Note: the PDK is modified. The flow below ran on ASAP7 with modified .lib files, in which the cells' delays, pin capacitances and power were randomly rescaled. The results are therefore not those of the original ASAP7. The other PDK files (.lef, .gds, wire RC) are unchanged.

File: config.mk
export PLATFORM = asap7
export DESIGN_NAME = gpio_seq
export DESIGN_NICKNAME = d
export VERILOG_FILES = /design/src/rtl/gpio_seq.sv
export SDC_FILE = /design/constraint.sdc
export NUM_CORES = 1
export LEC_CHECK = 0
export ABC_AREA = 1
export BUFFER_PORTS_ARGS = -buffer_cell BUFx4_ASAP7_75t_R
export CAP_MARGIN = 25
export CORE_MARGIN = 1
export CORE_UTILIZATION = 50
export CORNER = TC
export DETAILED_ROUTE_END_ITERATION = 16
export PLACE_DENSITY = 0.79
export SYNTH_ARGS = -nofsm -noshare
export SYNTH_HDL_FRONTEND = slang
export SYNTH_SLANG_ARGS = --single-unit
export TC_NLDM_LIB_FILES = /design/modified/asap7sc7p5t_AO_RVT_TT_nldm_211120.lib /design/modified/asap7sc7p5t_INVBUF_RVT_TT_nldm_220122.lib /design/modified/asap7sc7p5t_OA_RVT_TT_nldm_211120.lib /design/modified/asap7sc7p5t_SIMPLE_RVT_TT_nldm_211120.lib /design/modified/asap7sc7p5t_SEQ_RVT_TT_nldm_220123.lib
File: constraint.sdc
# times in ps, capacitances in fF
create_clock -name clk -period 1110 [get_ports clk]
set_input_delay 222 -clock clk [delete_from_list [all_inputs] [get_ports clk]]
set_output_delay 222 -clock clk [all_outputs]
set_load 1 [all_outputs]
File: src/rtl/gpio_seq.sv
// GPIO output pattern sequencer: plays a table of {value, hold} entries as bus writes to the GPIO ODR.
// Latency: m_req rises the cycle after start; successive writes are delay+2 cycles apart with immediate gnt/rvalid.
// Backpressure: m_req/m_addr/m_wdata held stable until m_gnt; sequencing stalls in WAIT until m_rvalid.
module gpio_seq #(
  parameter int          DEPTH      = 16,
  parameter logic [31:0] GPIO_BASE  = 32'h0000_0000,
  parameter logic [11:0] ODR_OFFSET = 12'h008
) (
  input  logic                     clk,
  input  logic                     rst,
  input  logic                     cfg_we,
  input  logic [$clog2(DEPTH)-1:0] cfg_waddr,
  input  logic [31:0]              cfg_value,
  input  logic [15:0]              cfg_delay,
  input  logic [$clog2(DEPTH)-1:0] last_idx,
  input  logic                     loop_en,
  input  logic                     start,
  input  logic                     stop,
  output logic                     busy,
  output logic                     done,
  output logic [$clog2(DEPTH)-1:0] cur_idx,
  output logic                     m_req,
  input  logic                     m_gnt,
  input  logic                     m_rvalid,
  output logic [31:0]              m_addr,
  output logic                     m_we,
  output logic [3:0]               m_be,
  output logic [31:0]              m_wdata
);

  localparam int IW = $clog2(DEPTH);

  typedef struct packed {
    logic [31:0] value;
    logic [15:0] delay;
  } entry_t;

  typedef enum logic [1:0] {S_IDLE, S_REQ, S_WAIT, S_DELAY} state_t;

  state_t          state;
  entry_t          tbl [DEPTH];
  logic [15:0]     cnt;
  logic            stop_pend;
  logic            at_last;
  logic            nxt_end;
  logic [IW-1:0]   nxt_idx;

  assign m_addr  = GPIO_BASE + {20'h0, ODR_OFFSET};
  assign m_we    = 1'b1;
  assign m_be    = 4'hF;
  assign m_wdata = tbl[cur_idx].value;

  // Decision taken when an entry's hold time ends; loop controls are sampled live.
  always_comb begin
    at_last = (cur_idx == last_idx);
    nxt_end = at_last && !loop_en;
    nxt_idx = at_last ? '0 : cur_idx + IW'(1);
  end

  // Table storage and sequencer FSM with registered outputs.
  always_ff @(posedge clk) begin
    if (rst) begin
      state     <= S_IDLE;
      busy      <= 1'b0;
      done      <= 1'b0;
      cur_idx   <= '0;
      m_req     <= 1'b0;
      cnt       <= '0;
      stop_pend <= 1'b0;
      for (int i = 0; i < DEPTH; i++) tbl[i] <= '0;
    end else begin
      done <= 1'b0;
      if (cfg_we && state == S_IDLE) tbl[cfg_waddr] <= '{value: cfg_value, delay: cfg_delay};
      case (state)
        S_IDLE: begin
          if (start && !stop) begin
            state   <= S_REQ;
            busy    <= 1'b1;
            m_req   <= 1'b1;
            cur_idx <= '0;
          end
        end
        S_REQ: begin
          if (stop) stop_pend <= 1'b1;
          if (m_gnt) begin
            state <= S_WAIT;
            m_req <= 1'b0;
          end
        end
        S_WAIT: begin
          if (m_rvalid) begin
            if (stop_pend || stop) begin
              state     <= S_IDLE;
              busy      <= 1'b0;
              stop_pend <= 1'b0;
            end else if (tbl[cur_idx].delay == 16'd0) begin
              if (nxt_end) begin
                state <= S_IDLE;
                busy  <= 1'b0;
                done  <= 1'b1;
              end else begin
                state   <= S_REQ;
                m_req   <= 1'b1;
                cur_idx <= nxt_idx;
              end
            end else begin
              cnt   <= tbl[cur_idx].delay;
              state <= S_DELAY;
            end
          end else if (stop) begin
            stop_pend <= 1'b1;
          end
        end
        S_DELAY: begin
          if (stop) begin
            state     <= S_IDLE;
            busy      <= 1'b0;
            stop_pend <= 1'b0;
          end else if (cnt == 16'd1) begin
            if (nxt_end) begin
              state <= S_IDLE;
              busy  <= 1'b0;
              done  <= 1'b1;
            end else begin
              state   <= S_REQ;
              m_req   <= 1'b1;
              cur_idx <= nxt_idx;
            end
          end else begin
            cnt <= cnt - 16'd1;
          end
        end
        default: begin
          state <= S_IDLE;
          busy  <= 1'b0;
          m_req <= 1'b0;
        end
      endcase
    end
  end

endmodule

File: asap7_excerpts/config.mk
# Some lines of asap7/config.mk
# The design's config.mk overrides what is set with ?=.
export DONT_USE_CELLS          = *x1p*_ASAP7* *xp*_ASAP7*
export DONT_USE_CELLS          += SDF* ICG*
export IO_PLACER_H             ?= M4
export IO_PLACER_V             ?= M5
export PLACE_DENSITY ?= 0.60
export MIN_ROUTING_LAYER       ?= M2
export MIN_CLK_ROUTING_LAYER   ?= M4
export MAX_ROUTING_LAYER       ?= M7
File: asap7_excerpts/tech.lef
# Some lines of asap7/lef/asap7_tech_1x_201209.lef
LAYER M2
  TYPE ROUTING ;
  DIRECTION HORIZONTAL ;
  WIDTH 0.018 ;
  PITCH 0.045 0.036 ;
END M2
LAYER M3
  TYPE ROUTING ;
  DIRECTION VERTICAL ;
  PITCH 0.036 ;
  WIDTH 0.018 ;
END M3
LAYER M4
  TYPE ROUTING ;
  DIRECTION HORIZONTAL ;
  PITCH 0.048 ;
  WIDTH 0.024 ;
END M4
LAYER M5
  TYPE ROUTING ;
  DIRECTION VERTICAL ;
  PITCH 0.048 ;
  WIDTH 0.024 ;
END M5
LAYER M6
  TYPE ROUTING ;
  DIRECTION HORIZONTAL ;
  PITCH 0.064 ;
  WIDTH 0.032 ;
END M6
LAYER M7
  TYPE ROUTING ;
  DIRECTION VERTICAL ;
  PITCH 0.064 ;
  WIDTH 0.032 ;
  TYPE ROUTING ;
  DIRECTION VERTICAL ;
END M7
# Some lines of asap7/lef/asap7sc7p5t_28_R_1x_220121a.lef
SITE asap7sc7p5t
  CLASS CORE ;
  SIZE 0.054 BY 0.270 ;
END asap7sc7p5t
File: asap7_excerpts/setRC.tcl
# Some lines of asap7/setRC.tcl
# kohm/um and fF/um, for estimates until the routed wires are extracted.
set_layer_rc -layer M2 -resistance 4.62311E-02 -capacitance 1.84542E-01
set_layer_rc -layer M3 -resistance 3.63251E-02 -capacitance 1.53955E-01
set_layer_rc -layer M4 -resistance 2.03083E-02 -capacitance 1.89434E-01
set_layer_rc -layer M5 -resistance 1.93005E-02 -capacitance 1.71593E-01
set_layer_rc -layer M6 -resistance 1.18619E-02 -capacitance 1.76146E-01
set_layer_rc -layer M7 -resistance 1.25311E-02 -capacitance 1.47030E-01
set_wire_rc -signal -resistance 3.23151E-02 -capacitance 1.73323E-01
set_wire_rc -clock -resistance 5.13971E-02 -capacitance 1.44549E-01
File: asap7_excerpts/modified/cells.lib
/* modified .lib (not the original values) */
/* Excerpt of the modified library that the flow read. Cells: for some kinds of gate, the type with
   the most instances after synthesis (run 1). Some cells of the worst setup path after synthesis
   (run 1) are included. Some of that path's arcs have their delay table, with only the index points
   near the path's slews and loads. Of an arc's conditions, only those that set its delay on the
   path are kept. Further tables are examples, with their first few index points only. Units and
   nominal conditions, the same in each file, are given once. Everything else is left out. */
/* /design/modified/asap7sc7p5t_AO_RVT_TT_nldm_211120.lib (modified) */
library (asap7sc7p5t_AO_RVT_TT_nldm_211120) {
  delay_model : table_lookup;
  capacitive_load_unit (1,ff);
  leakage_power_unit : "1pW";
  time_unit : "1ps";
  voltage_unit : "1V";
  nom_voltage : 0.7;
  lu_table_template (delay_template_7x7_x1) {
    variable_1 : input_net_transition;
    variable_2 : total_output_net_capacitance;
  }
  power_lut_template (power_template_7x7_x1) {
    variable_1 : input_transition_time;
    variable_2 : total_output_net_capacitance;
  }
  cell (AO32x1_ASAP7_75t_R) {
    area : 0.11664;
    leakage_power () {
      value : 253.359;
    }
    pin (Y) {
      direction : output;
      function : "(A1 * A2 * A3) + (B1 * B2)";
      timing () {
        related_pin : "A3";
        timing_sense : positive_unate;
        timing_type : combinational;
        when : "(A1 * A2 * B1 * !B2)";
        cell_fall (delay_template_7x7_x1) {
          index_1 ("5, 10, 20");
          index_2 ("0.72, 1.44");
          values ( \
            "35.2202, 39.2921", \
            "36.88, 40.9373", \
            "40.0258, 44.0932" \
          );
        }
      }
      internal_power () {
        related_pin : "B2";
        when : "(!A1 * !A2 * !A3 * B1)";
        rise_power (power_template_7x7_x1) {
          index_1 ("5, 10");
          index_2 ("0.72, 1.44");
          values ( \
            "0.0719131, 0.0745213", \
            "0.0701463, 0.0727244" \
          );
        }
      }
    }
    pin (A1) {
      direction : input;
      capacitance : 0.527519;
    }
    pin (A2) {
      direction : input;
      capacitance : 0.437716;
    }
    pin (A3) {
      direction : input;
      capacitance : 0.488593;
    }
    pin (B1) {
      direction : input;
      capacitance : 0.465204;
    }
    pin (B2) {
      direction : input;
      capacitance : 0.42119;
    }
  }
}
/* /design/modified/asap7sc7p5t_INVBUF_RVT_TT_nldm_220122.lib (modified) */
library (asap7sc7p5t_INVBUF_RVT_TT_nldm_211120) {
  lu_table_template (delay_template_7x7_x1) {
    variable_1 : input_net_transition;
    variable_2 : total_output_net_capacitance;
  }
  cell (BUFx12f_ASAP7_75t_R) {
    area : 0.26244;
    pin (Y) {
      direction : output;
      function : "A";
      timing () {
        related_pin : "A";
        timing_sense : positive_unate;
        timing_type : combinational;
        cell_fall (delay_template_7x7_x1) {
          index_1 ("10, 20, 40");
          index_2 ("5.76, 11.52, 23.04");
          values ( \
            "16.4905, 18.6444, 22.2452", \
            "19.6765, 21.8224, 25.3984", \
            "25.1058, 27.3227, 30.9974" \
          );
        }
      }
    }
    pin (A) {
      direction : input;
      capacitance : 2.08516;
    }
  }
  cell (BUFx2_ASAP7_75t_R) {
    area : 0.0729;
    leakage_power () {
      value : 360.165;
    }
    pin (Y) {
      direction : output;
      function : "A";
    }
    pin (A) {
      direction : input;
      capacitance : 0.475508;
    }
  }
  cell (INVx1_ASAP7_75t_R) {
    area : 0.04374;
    leakage_power () {
      value : 70.0876;
    }
    pin (Y) {
      direction : output;
      function : "!A";
      timing () {
        related_pin : "A";
        timing_sense : negative_unate;
        timing_type : combinational;
        cell_rise (delay_template_7x7_x1) {
          index_1 ("5, 10");
          index_2 ("0.72, 1.44, 2.88");
          values ( \
            "7.52879, 10.727, 16.9773", \
            "9.4823, 12.6613, 18.8711" \
          );
        }
      }
    }
    pin (A) {
      direction : input;
      capacitance : 0.669522;
    }
  }
}
/* /design/modified/asap7sc7p5t_OA_RVT_TT_nldm_211120.lib (modified) */
library (asap7sc7p5t_OA_RVT_TT_nldm_211120) {
  lu_table_template (delay_template_7x7_x1) {
    variable_1 : input_net_transition;
    variable_2 : total_output_net_capacitance;
  }
  power_lut_template (power_template_7x7_x1) {
    variable_1 : input_transition_time;
    variable_2 : total_output_net_capacitance;
  }
  cell (OA21x2_ASAP7_75t_R) {
    area : 0.10206;
    leakage_power () {
      value : 296.963;
    }
    pin (Y) {
      direction : output;
      function : "(A1 * B) + (A2 * B)";
      timing () {
        related_pin : "A2";
        timing_sense : positive_unate;
        timing_type : combinational;
        cell_fall (delay_template_7x7_x1) {
          index_1 ("10, 20, 40");
          index_2 ("1.44, 2.88");
          values ( \
            "30.3865, 34.5785", \
            "34.1987, 38.3892", \
            "41.4812, 45.6959" \
          );
        }
      }
      internal_power () {
        related_pin : "B";
        when : "(!A1 * A2)";
        rise_power (power_template_7x7_x1) {
          index_1 ("5, 10");
          index_2 ("1.44, 2.88, 5.76");
          values ( \
            "0.176781, 0.185324, 0.193991", \
            "0.173012, 0.181298, 0.190186" \
          );
        }
      }
    }
    pin (A1) {
      direction : input;
      capacitance : 0.621246;
    }
    pin (A2) {
      direction : input;
      capacitance : 0.655078;
    }
    pin (B) {
      direction : input;
      capacitance : 0.641372;
    }
  }
}
/* /design/modified/asap7sc7p5t_SIMPLE_RVT_TT_nldm_211120.lib (modified) */
library (asap7sc7p5t_SIMPLE_RVT_TT_nldm_211120) {
  lu_table_template (delay_template_7x7_x1) {
    variable_1 : input_net_transition;
    variable_2 : total_output_net_capacitance;
  }
  cell (AND3x1_ASAP7_75t_R) {
    area : 0.08748;
    leakage_power () {
      value : 217.642;
    }
    pin (Y) {
      direction : output;
      function : "(A * B * C)";
      timing () {
        related_pin : "A";
        timing_sense : positive_unate;
        timing_type : combinational;
        cell_rise (delay_template_7x7_x1) {
          index_1 ("5, 10, 20");
          index_2 ("0.72, 1.44");
          values ( \
            "33.95, 39.8127", \
            "35.9585, 41.8945", \
            "40.4009, 46.1663" \
          );
        }
      }
    }
    pin (A) {
      direction : input;
      capacitance : 0.642833;
    }
    pin (B) {
      direction : input;
      capacitance : 0.602786;
    }
    pin (C) {
      direction : input;
      capacitance : 0.601996;
    }
  }
  cell (NAND2x1_ASAP7_75t_R) {
    area : 0.08748;
    leakage_power () {
      value : 121.343;
    }
    pin (Y) {
      direction : output;
      function : "(!A) + (!B)";
      timing () {
        related_pin : "A";
        timing_sense : negative_unate;
        timing_type : combinational;
        cell_rise (delay_template_7x7_x1) {
          index_1 ("5, 10, 20");
          index_2 ("0.72, 1.44");
          values ( \
            "11.5186, 14.8088", \
            "13.4227, 16.8209", \
            "17.4833, 20.8175" \
          );
        }
      }
    }
    pin (A) {
      direction : input;
      capacitance : 0.891165;
    }
    pin (B) {
      direction : input;
      capacitance : 0.891298;
    }
  }
  cell (NOR2x1_ASAP7_75t_R) {
    area : 0.08748;
    leakage_power () {
      value : 206.798;
    }
    pin (Y) {
      direction : output;
      function : "(!A * !B)";
      timing () {
        related_pin : "A";
        timing_sense : negative_unate;
        timing_type : combinational;
        cell_rise (delay_template_7x7_x1) {
          index_1 ("5, 10, 20");
          index_2 ("0.72, 1.44");
          values ( \
            "12.155, 15.8294", \
            "14.1242, 17.8276", \
            "17.2507, 21.3716" \
          );
        }
      }
    }
    pin (A) {
      direction : input;
      capacitance : 0.771047;
    }
    pin (B) {
      direction : input;
      capacitance : 0.783229;
    }
  }
  cell (OR3x1_ASAP7_75t_R) {
    area : 0.08748;
    leakage_power () {
      value : 197.573;
    }
    pin (Y) {
      direction : output;
      function : "(A) + (B) + (C)";
      timing () {
        related_pin : "A";
        timing_sense : positive_unate;
        timing_type : combinational;
        cell_fall (delay_template_7x7_x1) {
          index_1 ("10, 20");
          index_2 ("0.72, 1.44, 2.88");
          values ( \
            "37.7677, 42.8376, 51.1862", \
            "41.8148, 46.8725, 55.2109" \
          );
        }
      }
    }
    pin (A) {
      direction : input;
      capacitance : 0.668405;
    }
    pin (B) {
      direction : input;
      capacitance : 0.62496;
    }
    pin (C) {
      direction : input;
      capacitance : 0.625283;
    }
  }
  cell (TIEHIx1_ASAP7_75t_R) {
    area : 0.04374;
    leakage_power () {
      value : 2.22716;
    }
    pin (H) {
      direction : output;
      function : "1";
    }
  }
  cell (XOR2x2_ASAP7_75t_R) {
    area : 0.16038;
    leakage_power () {
      value : 344.585;
    }
    pin (Y) {
      direction : output;
      function : "(A * !B) + (!A * B)";
      timing () {
        related_pin : "A";
        timing_sense : positive_unate;
        timing_type : combinational;
        when : "!B";
        cell_rise (delay_template_7x7_x1) {
          index_1 ("5, 10");
          index_2 ("1.44, 2.88, 5.76");
          values ( \
            "32.7002, 38.246, 47.7506", \
            "34.4126, 39.9547, 49.4591" \
          );
        }
      }
    }
    pin (A) {
      direction : input;
      capacitance : 0.663003;
    }
    pin (B) {
      direction : input;
      capacitance : 0.699862;
    }
  }
}
/* /design/modified/asap7sc7p5t_SEQ_RVT_TT_nldm_220123.lib (modified) */
library (asap7sc7p5t_SEQ_RVT_TT_nldm_220123) {
  lu_table_template (delay_template_7x7) {
    variable_1 : input_net_transition;
    variable_2 : total_output_net_capacitance;
  }
  power_lut_template (passive_power_template_7x1) {
    variable_1 : input_transition_time;
  }
  cell (DFFHQNx1_ASAP7_75t_R) {
    area : 0.2916;
    leakage_power () {
      value : 477.853;
    }
    pin (QN) {
      direction : output;
      function : "IQN";
      timing () {
        related_pin : "CLK";
        timing_sense : non_unate;
        timing_type : rising_edge;
        cell_fall (delay_template_7x7) {
          index_1 ("5, 10");
          index_2 ("0.72, 1.44");
          values ( \
            "56.7456, 63.2864", \
            "58.9191, 65.4581" \
          );
        }
      }
    }
    pin (CLK) {
      direction : input;
      capacitance : 0.417768;
      internal_power () {
        when : "(!D * !QN)";
        fall_power (passive_power_template_7x1) {
          index_1 ("5, 10");
          values ( \
            "0.482023, 0.47914" \
          );
        }
      }
    }
    pin (D) {
      direction : input;
      capacitance : 0.491763;
    }
    ff (IQN,IQNN) {
      clocked_on : "CLK";
      next_state : "!D";
    }
  }
}
# results with the modified .lib
# == Word level (Yosys, flattened, before mapping) ==
# Memory sizes are Yosys's and may differ from the RTL's. A register that Yosys moved wholly into a read port is not among the register bits.
# Cells that the tools add are included.
# classes
addsub,2
n_eq_ne,18
mux,62
reduce_logical,18
# ops
cell,count
$mux 16,5
$mux 48,1
$reduce_or 48->1,1
$mux 4,11
$pmux 16 s2,1
$mux 1,31
$ne 2x2->1 const B,9
$eq 16x1->1 const B,1
$logic_not 16->1,1
$sub 16x1->16 const B,1
$mux 2,7
$reduce_and 7->1,2
$pmux 4 s3,1
$ne 3x3->1 const B,3
$pmux 2 s4,1
$pmux 1 s3,2
$reduce_and 6->1,1
$reduce_bool 3->1,2
$reduce_and 5->1,1
$add 4x1->4 const B,1
$eq 2x2->1 const B,2
$eq 4x4->1,1
$pmux 1 s4,1
$reduce_and 4->1,1
other kinds (9),12
# totals
regBits,26
mem_bits_rw,768
out_inout_bits,76
word_cells,108
memories,1
# memory_table
memory,depth,width,read_ports,rd_clocked_by_memory_dff,write_ports,line_no,source
tbl,16,48,1,1,16,41,entry_t tbl [DEPTH];

# == Longest topological paths before layout ==
# Gate-level depths: netlist (run 1).
# logic_depth
ltp_word,9
mapped_depth,16

# == Worst setup path before layout (run 1) ==
# OpenSTA, ideal clock, no wires.
# synth_path
path_kind,register to output
startpoint,register (tool-made name)
endpoint,output port m_wdata[11]
arrival_ps,341.2
required_ps,888.0
slack_ps,546.8
path_stages_with_launch,11
path_cell_list,DFFHQNx1 > BUFx6f > BUFx12f > BUFx12f > BUFx3 > BUFx2 > BUFx2 > BUFx2 > OA21x2 > OR3x1 > AO32x1
# synth_rtl
element,line_no,source
"end, declared",28,output logic [31:0] m_wdata

# == The excerpt's cells in the synthesized netlist (run 1) ==
# synth_cells_by_type
cell,count,area_um2
INVx1,807,35.298
AO32x1,802,93.545
DFFHQNx1,798,232.697
BUFx2,462,33.680
OA21x2,411,41.947
NAND2x1,244,21.345
NOR2x1,119,10.410
OR3x1,91,7.961
AND3x1,39,3.412
XOR2x2,7,1.123
BUFx12f,5,1.312
TIEHIx1,1,0.044
other types (24),520,54.004
total,4306,536.777

# == Cell delays on the worst setup path before layout (run 1) ==
# OpenSTA, ideal clock, no wires.
# synth_launch
path_kind,register to output
launch_clk_at_ps,0.0
# synth_path_arcs
cell,arc,edge_in_out,input_slew_ps,fanout,load_fF,cell_delay_ps,t_out_ps
DFFHQNx1,CLK to QN,rise to fall,0.0,1,1.07,57.8,57.8
BUFx6f,A to Y,fall to fall,27.2,6,9.30,25.5,83.3
BUFx12f,A to Y,fall to fall,14.2,10,12.74,20.4,103.6
BUFx12f,A to Y,fall to fall,11.9,10,8.53,18.1,121.7
BUFx3,A to Y,fall to fall,9.4,10,7.12,23.4,145.1
BUFx2,A to Y,fall to fall,18.6,10,4.75,27.0,172.2
BUFx2,A to Y,fall to fall,18.6,10,5.65,28.5,200.7
BUFx2,A to Y,fall to fall,21.3,10,6.55,30.7,231.4
OA21x2,A2 to Y,fall to fall,24.0,1,0.67,33.4,264.8
OR3x1,A to Y,fall to fall,10.8,1,0.48,36.4,301.2
AO32x1,A3 to Y,fall to fall,14.7,1,1.00,39.9,341.2
# synth_capture
arrival_ps,341.2
required_ps,888.0
slack_ps,546.8

# results with the modified .lib
==> flow_summary.json, run 1 <==
{
  "async_flop_share": 0,
  "finalSetupTns_ps": 0,
  "grt_max_degree": 141,
  "tightest_slew_ps": 363,
  "final_nets": 4101,
  "synth-main-ff-cell": "DFFHQNx1",
  "num_rows": 121,
  "drive_above_1_share": 0.168,
  "holdBufCountCts": 0,
  "path_cells": "INVx13 > BUFx6f > AO21x1 > AO21x1 > AND3x1 > NOR2x1 > AO32x1 > BUFx4",
  "final_hold_viol_count": 0,
  "gp_congestion": 0.545,
  "ioPinCount": 140,
  "post-route-period-util": 0.783,
  "p_leak_nw": 1060,
  "clkTransAtPathRegs_ps": 14,
  "worst_path_most_repeated_cell": "AO21x1",
  "first_iter_violations": 1326,
  "avgSynthCellArea_um2": 0.125,
  "synth-xor-area-share": 0.00239,
  "yosysMostFrequentCell": "INVx1",
  "die_x_um": 34.8,
  "relSlewSlack": -0.136,
  "failed_checks": "max-slew violations",
  "cts_tree": "done",
  "drtAntennaViolNets": 0,
  "clk_latency_ps": 88,
  "chipHeight_um": 34.8,
  "synth_comb_area_leader": "compound AO/OA/AOI/OAI gates",
  "grt_use_total": 0.121,
  "use_m4": 0.0226,
  "max_freq_mhz": 1150,
  "overflow": 0,
  "yosys-top-cells-area": "DFFHQNx1 (43%), AO32x1 (17%), OA21x2 (7.8%)",
  "grt_pass1_vias": 34300,
  "status": "finished, violations left",
  "grt.m2_usage": 0.288,
  "io_buffers": 102,
  "cpMaxStageDelayCell": "DFFHQNx3",
  "cp.arrival_ps": 647,
  "slowest_delay_ps": 147,
  "syn_to_final_growth_pct": 1.03,
  "synthSimpleGateAreaFrac": 0.0891,
  "post_cts_resized": 0,
  "firstDrtPassIters": 5,
  "path_class": "flop to output pin",
  "hpwl_mm": 6.35,
  "syn_area_um2": 537,
  "cts_buffers": 44,
  "power.density_nw_per_um2": 2630,
  "fin_crit_ps": 869,
  "route.detailed.drc": 0,
  "busiest_layer": "M2",
  "synth.distinct_cells": 36,
  "skew_ps": 9.60,
  "synth_top_area_frac": 0.434,
  "diodes": 0,
  "rsz0062_at_grt": "false",
  "fin_util": 0.507,
  "crit_fanout": 85,
  "holdCritPathClass": "flop to flop",
  "cts_setup_buffers": 0,
  "use_m3": 0.259,
  "ir_worst_vdd_mv": 1.34,
  "synth_compound_area_frac": 0.335,
  "grt_pass1_wl_mm": 18.8,
  "synth_top_cell_by_area": "DFFHQNx1",
  "num_vias": 39600,
  "crit_required_ps": 888,
  "synthTopCellsByCount": "INVx1 (807), AO32x1 (802), DFFHQNx1 (798)",
  "clock_sinks": 798,
  "finalWirelength_mm": 12.5,
  "synth_seq_cells": 798,
  "setup_violations": 0,
  "drv_cap": 0,
  "htreeDepth": 2,
  "viasPerCell": 9.04,
  "coreArea_um2": 1070,
  "wire_per_inst_um": 2.86,
  "cts_buffer_depth": 3,
  "ys.warnings.count": 1,
  "seq_area_frac_synth": 0.434,
  "cts-root-buf": "BUFx8",
  "drv_slew": 59,
  "synthAdderAreaFrac": 0,
  "start_kind": "flop",
  "design.die.area_um2": 1210,
  "start_util": 0.502,
  "synthCells": 4306,
  "endpoint_kind": "output pin"
}
[cells by family after synthesis]
kind of cell              count (synthesis)
and+or+nand+nor                         530
DFF                                     798
AOI/OAI and AO/OA                      1649
buffers and inverters                  1319
other                                     2
xor gates and xnor gates                  8
[per-layer routing]
layer	vias to the layer above	routed length, µm
M7	-	0
M6	0	0
M5	0	257
M4	249	1860
M3	3281	6280
M2	21600	4120
M1	14500	-
[critical path: cells and delay by family (launching register included)]
kind | cells | cell delay [ps]
buffers and inverters | 3 | 134
AO/OA/AOI/OAI | 3 | 117
AND/OR/NAND/NOR | 2 | 57
flip-flops | 1 | 147
[cell usage in the layout (no fill, tap or decap), drive strengths merged, types with 4 or more instances in the layout]
| cell | count |
|---|---|
| OR3 | 91 |
| NOR2 | 119 |
| TIEHI | 6 |
| TIELO | 31 |
| XOR2 | 7 |
| AO21 | 234 |
| OAI21 | 30 |
| AND2 | 11 |
| NAND3 | 16 |
| AOI21 | 169 |
| OA21 | 411 |
| AO32 | 802 |
| AND4 | 4 |
| BUF | 223 |
| INV | 826 |
| NAND2 | 246 |
| DFFHQN | 798 |
| AND3 | 40 |
[registers in the layout (all words and copies together), names as in the netlist, named ones only]
name / flops
busy: 1
stop_pend: 1
state: 2
m_req: 1
cnt: 16
done: 1
cur_idx: 4
tbl: 768
[stage by stage]
| step | hold slack (ps) | area (µm²) | worst slack (ps) | power [mW] | cells |
|---|---|---|---|---|---|
| final | 78.4 | 542 | 241 | 1.43 | 4375 |
| after global routing | 79.2 | 542 | 231 | 1.45 | 4375 |
| after CTS | 78.7 | 542 | 261 | 1.42 | 4375 |
| after detailed placement | 78.4 | 524 | 319 | 0.889 | 4294 |
| after global placement | 77.9 | 524 | 322 | 0.887 | 4292 |
| after floorplan | 76.9 | 538 | 547 | 0.866 | 4341 |
[power by group]
part	total (mW)	internal (mW)	switching (mW)
Combinational	0.127	0.0363	0.0901
Sequential	0.741	0.735	0.00624
Clock	0.557	0.283	0.274
Total	1.43	1.05	0.370
[worst paths after layout]
path                                  from          end  slack (ps)  depth (start not counted)
worst max-delay path                  flop  m_wdata[12]         241                          8
worst min register to register  tbl[13][8]   tbl[13][8]          78                          2
worst min-delay path            tbl[13][8]   tbl[13][8]          78                          2
worst max register to register        flop   cur_idx[1]         387                         15
[layout make-up]
cell class	count	area (µm²)
fillers	5207	527
multi-input cells	2187	229
well taps	303	8.84
repair buffers	158	16.7
clock inverters	16	1.36
tie cells	37	1.62
inverters	811	35.9
clock buffers	65	16.5
flip-flops and latches	798	233
Power figures use the tool's default switching activity.
==> inputs of run 2 (changes only) <==
- PLACE_DENSITY: 0.79 -> 0.81
- clock period: 1110 -> 767 ps (I/O delays scaled with it)
# results with the modified .lib
==> run 2 against run 1 <==
Net effect: clock-buffer cell count down 4; register-to-register slack worse by 300 ps; total power up 47%; non-clock buffer count increased by 26; sequential share of layout area down 0.29 points; combinational power grew 48%; sequential power rose by 44%; sequential cell count stayed put; the run still ends with max-slew violations unresolved; critical path depth is 1 higher; utilization rose by 0.35 points.
==> flow_summary.json, run 2 (synthesized netlist as in run 1, its figures left out) <==
{
  "status": "finished, violations left",
  "failed_checks": "max-slew violations",
  "holdBufCountCts": 0,
  "min_delay_path_depth": 2,
  "path_class": "flop to output pin",
  "p_leak_nw": 1070,
  "post_cts_resized": 0,
  "firstDrtPassIters": 5,
  "wire_per_inst_um": 2.88,
  "route.detailed.drc": 0,
  "layout_commonest_cell": "INVx1",
  "cp.arrival_ps": 597,
  "drv_slew": 11,
  "relSlewSlack": -0.00418,
  "drive_above_1_share": 0.173,
  "cts_tree": "done",
  "r2r_cells": 14,
  "grt_use_total": 0.123,
  "ir_worst_vdd_mv": 2.36,
  "reg_top3": "tbl: 768 flops, cnt: 16 flops, cur_idx: 4 flops",
  "crit_required_ps": 614,
  "most-common-layout-cells": "INVx1 (806), AO32x1 (802), DFFHQNx1 (794), OA21x2 (411), NAND2x1 (244)",
  "clock_sinks": 798,
  "hpwl_mm": 6.71,
  "fin_crit_ps": 750,
  "cpMaxStageDelayCell": "DFFHQNx3",
  "gp_congestion": 0.555,
  "post-route-period-util": 0.978,
  "clkTransAtPathRegs_ps": 15,
  "clk_latency_ps": 90,
  "grt_max_degree": 162,
  "start_util": 0.502,
  "finalWirelength_mm": 12.7,
  "cp.depth": 9,
  "worst_path_most_repeated_cell": "AO21x1",
  "tightest_slew_ps": 321,
  "skew_ps": 11.1,
  "coreArea_um2": 1070,
  "crit_family": "buffers and inverters",
  "drtAntennaViolNets": 0,
  "path_cells": "INVx8 > BUFx6f > BUFx3 > AO21x1 > AO21x1 > AND3x1 > NOR2x1 > AO32x1 > BUFx4",
  "ioPinCount": 140,
  "chipHeight_um": 34.8,
  "io_buffers": 102,
  "rsz0062_at_grt": "false",
  "path_buf_inv": 4,
  "fillers": 5090,
  "design.die.area_um2": 1210,
  "finalSetupTns_ps": 0,
  "grt_pass1_wl_mm": 19.1,
  "grt_pass1_vias": 35000,
  "slowest_delay_ps": 107,
  "start_kind": "flop",
  "cts_buffers": 44,
  "viasPerCell": 9.07,
  "placed_area_um2": 527,
  "syn_to_final_growth_pct": 1.73,
  "overflow": 0,
  "first_iter_violations": 1433,
  "htreeDepth": 2,
  "crit_fanout": 94,
  "power.density_nw_per_um2": 3840,
  "diodes": 0,
  "final_hold_viol_count": 0,
  "final_nets": 4127,
  "cts-root-buf": "BUFx8",
  "holdCritPathClass": "flop to flop",
  "setup_violations": 0,
  "endpoint_kind": "output pin",
  "drv_cap": 0,
  "largest_register_ffs": 768,
  "largest_register": "tbl",
  "num_rows": 121,
  "num_vias": 39900,
  "die_x_um": 34.8,
  "power_mw": 2.10,
  "fin_area_um2": 546,
  "max_freq_mhz": 1330,
  "cts_buffer_depth": 3,
  "cts_setup_buffers": 0
}
-- run 2: cell types whose count changed in the layout (fill, tap and decap cells not counted), moves of 2 or more --
| cell | before | now |
|---|---|---|
| BUFx3 | 33 | 58 |
| BUFx2 | 9 | 2 |
| INVx3 | 4 | 8 |
| INVx4 | 2 | 5 |
| BUFx24 | 2 | 4 |
| INVx2 | 10 | 8 |
-- run 2: layout make-up --
type | instances | area (µm²) | area share
Multi-Input combinational cell | 2187 | 229 | 0.419
Tap cell | 303 | 8.84 | 0.0162
Timing Repair Buffer | 184 | 19.2 | 0.0352
Tie cell | 37 | 1.62 | 0.00296
Sequential cell | 798 | 233 | 0.426
Inverter | 811 | 35.9 | 0.0657
Clock buffer | 61 | 17.0 | 0.0311
Clock inverter | 21 | 2.04 | 0.00374
-- run 2: layer usage --
layer,vias to the layer above,share of wire,routed length (µm),GRT usage
M5,3,0.028,359,0.0215
M4,303,0.16,2030,0.0234
M7,-,0,0,0
M6,0,0.00016,2,0
M3,3636,0.50,6380,0.263
M2,21400,0.31,3900,0.287
M1,14500,-,-,-
-- run 2: metrics by stage --
| step | utilization | setup WS [ps] | hold slack, ps | cells |
|---|---|---|---|---|
| 3_3_place_gp | 0.492 | 130 | 77.8 | 4315 |
| 4_1_cts | 0.510 | 22.0 | 78.9 | 4401 |
| 3_5_place_dp | 0.493 | 127 | 78.7 | 4319 |
| 6_report | 0.511 | 16.8 | 78.5 | 4402 |
| 5_1_grt | 0.511 | 8.99 | 79.5 | 4402 |
| 2_1_floorplan | - | 272 | 76.9 | 4341 |
-- run 2: final timing paths --
check	startpoint	to	slack (ps)
worst max-delay path	flop	m_wdata[6]	17
worst min-delay path	tbl[6][16]	tbl[6][16]	78
worst max register to register	flop	cnt[3]	92
worst min register to register	tbl[6][16]	tbl[6][16]	78
-- run 2: worst register-to-register path: stages (launching register included) --
cell and delay, ps:
DFFHQNx3 89, BUFx6f 58, BUFx3 141, AOI21x1 51, NAND2x1 22, NAND2x1 13, NAND2x1 30, NOR2x1 29
NAND2x1 18, NOR2x1 21, NAND2x2 27, OAI21x1 64, BUFx6f 47, AO21x1 34, NOR2x1 14
-- run 2: where the power goes --
group	total [mW]	internal, mW	switching [mW]	leakage (nW)
Sequential	1.07	1.06	0.00872	365
Combinational	0.188	0.0547	0.133	636
Clock	0.838	0.430	0.408	72.2
==> inputs of run 3 (changes only) <==
- PLACE_DENSITY: 0.81 -> 0.79
- clock period: 767 -> 820 ps (I/O delays scaled with it)
# results with the modified .lib
==> run 3 against run 2 <==
Net effect: the flow finishes with violations (negative setup slack); die area stayed put; worst hold slack worse by 0.22 ps; critical path depth is 2 lower; wire length is 1.1% higher; global-route usage hardly changed; clock skew is 0.45 ps lower; via count is 0.28% higher; clock-buffer cell count stayed put; combinational power is 6% lower; non-clock buffer count is 4 lower; clock power is 9.3% lower; largest power group unchanged.
==> flow_summary.json, run 3 (synthesized netlist as in run 1, its figures left out) <==
{
  "status": "finished, violations left",
  "failed_checks": "negative setup slack",
  "drv_cap": 0,
  "coreArea_um2": 1070,
  "final_nets": 4124,
  "first_iter_violations": 1106,
  "ir_worst_vdd_mv": 2.23,
  "cp.arrival_ps": 656,
  "clock_sinks": 798,
  "finalWirelength_mm": 12.8,
  "max_freq_mhz": 1220,
  "hpwl_mm": 6.83,
  "holdCritPathClass": "flop to flop",
  "rsz0062_at_grt": "false",
  "place_ws_ps": 125,
  "cts-root-buf": "BUFx8",
  "syn_to_final_growth_pct": 1.52,
  "grt_pass1_wl_mm": 19.1,
  "reg_top3": "tbl: 768 flops, cnt: 16 flops, cur_idx: 4 flops",
  "drive_above_1_share": 0.173,
  "die_x_um": 34.8,
  "post_cts_resized": 0,
  "min_delay_path_depth": 2,
  "overflow": 0,
  "fin_crit_ps": 820,
  "endpoint_kind": "output pin",
  "cts_tree": "done",
  "fillers": 5148,
  "largest_register": "tbl",
  "tightest_slew_ps": 305,
  "cts_buffers": 45,
  "largest_register_ffs": 768,
  "ioPinCount": 140,
  "clk_latency_ps": 91,
  "path_class": "flop to output pin",
  "diodes": 0,
  "crit_fanout": 115,
  "crit_required_ps": 656,
  "final_hold_viol_count": 0,
  "viasPerCell": 9.10,
  "drtAntennaViolNets": 0,
  "start_util": 0.502,
  "design.die.area_um2": 1210,
  "gp_congestion": 0.554,
  "seqCellArea_um2": 233,
  "cts_buffer_depth": 3,
  "relSlewSlack": 0.0471,
  "r2r_cells": 14,
  "power_mw": 1.94,
  "htreeDepth": 2,
  "chipHeight_um": 34.8,
  "post-route-period-util": 1.00,
  "num_vias": 40000,
  "holdBufCountCts": 0,
  "grt_pass1_vias": 34800,
  "grt_max_degree": 149,
  "finalSetupTns_ps": -0.442,
  "route.detailed.drc": 0,
  "num_rows": 121,
  "io_buffers": 102,
  "multiInputGateArea_um2": 229,
  "power.density_nw_per_um2": 3560,
  "finalWorstSetupSlack_ps": -0.442,
  "skew_ps": 10.7,
  "setup_violations": 1,
  "wire_per_inst_um": 2.91,
  "firstDrtPassIters": 4,
  "most-common-layout-cells": "INVx1 (806), AO32x1 (802), DFFHQNx1 (794), OA21x2 (411), NAND2x1 (244)",
  "start_kind": "flop",
  "clkTransAtPathRegs_ps": 15,
  "cts_setup_buffers": 0,
  "p_leak_nw": 1070,
  "grt_use_total": 0.123,
  "fin_util": 0.510,
  "layout_commonest_cell": "INVx1",
  "drv_slew": 0
}
-- run 3: layout make-up --
| cell class | instances | share of cell area |
|---|---|---|
| sequential | 798 | 0.427 |
| multi-input combinational | 2187 | 0.420 |
| inverter | 811 | 0.0658 |
| timing repair buffer | 180 | 0.0342 |
| clock buffer | 61 | 0.0294 |
| tap | 303 | 0.0162 |
| clock inverter | 22 | 0.00449 |
| tie | 37 | 0.00297 |
-- run 3: path summary, 6_finish.rpt --
check | from | end | slack, ps
worst max-delay path | flop | m_wdata[29] | -0.4
worst min-delay path | tbl[13][8] | tbl[13][8] | 78
worst min register to register | tbl[13][8] | tbl[13][8] | 78
worst max register to register | flop | cnt[0] | 154
-- run 3: report_power, final --
group | switching, mW | internal, mW | total [mW]
combinational | 0.125 | 0.0507 | 0.176
clock | 0.382 | 0.378 | 0.760
sequential | 0.00812 | 0.995 | 1.00
total | 0.515 | 1.42 | 1.94
-- run 3: stage by stage --
stage	cells	hold slack [ps]	instance area, µm²
global route	4399	79.1	545
finish	4399	78.2	545
floorplan	4341	76.9	538
CTS	4399	78.8	545
detailed placement	4316	78.7	526
global placement	4313	78.0	526
-- run 3: routing by layer --
layer / wire length (µm) / part of all wire / global-route usage
M3: 6410 / 0.50 / 0.265
M7: 0 / 0 / 0
M6: 3 / 0.00023 / 0
M4: 2010 / 0.16 / 0.0244
M5: 302 / 0.024 / 0.0198
M2: 4080 / 0.32 / 0.288
-- run 3: worst max-delay path, stage by stage, from the launching register on --
cell and delay [ps]:
DFFHQNx3 114, BUFx6f 51, BUFx4 120, OA21x2 59
OA21x2 24, OR3x1 41, AO32x1 49, BUFx4 30
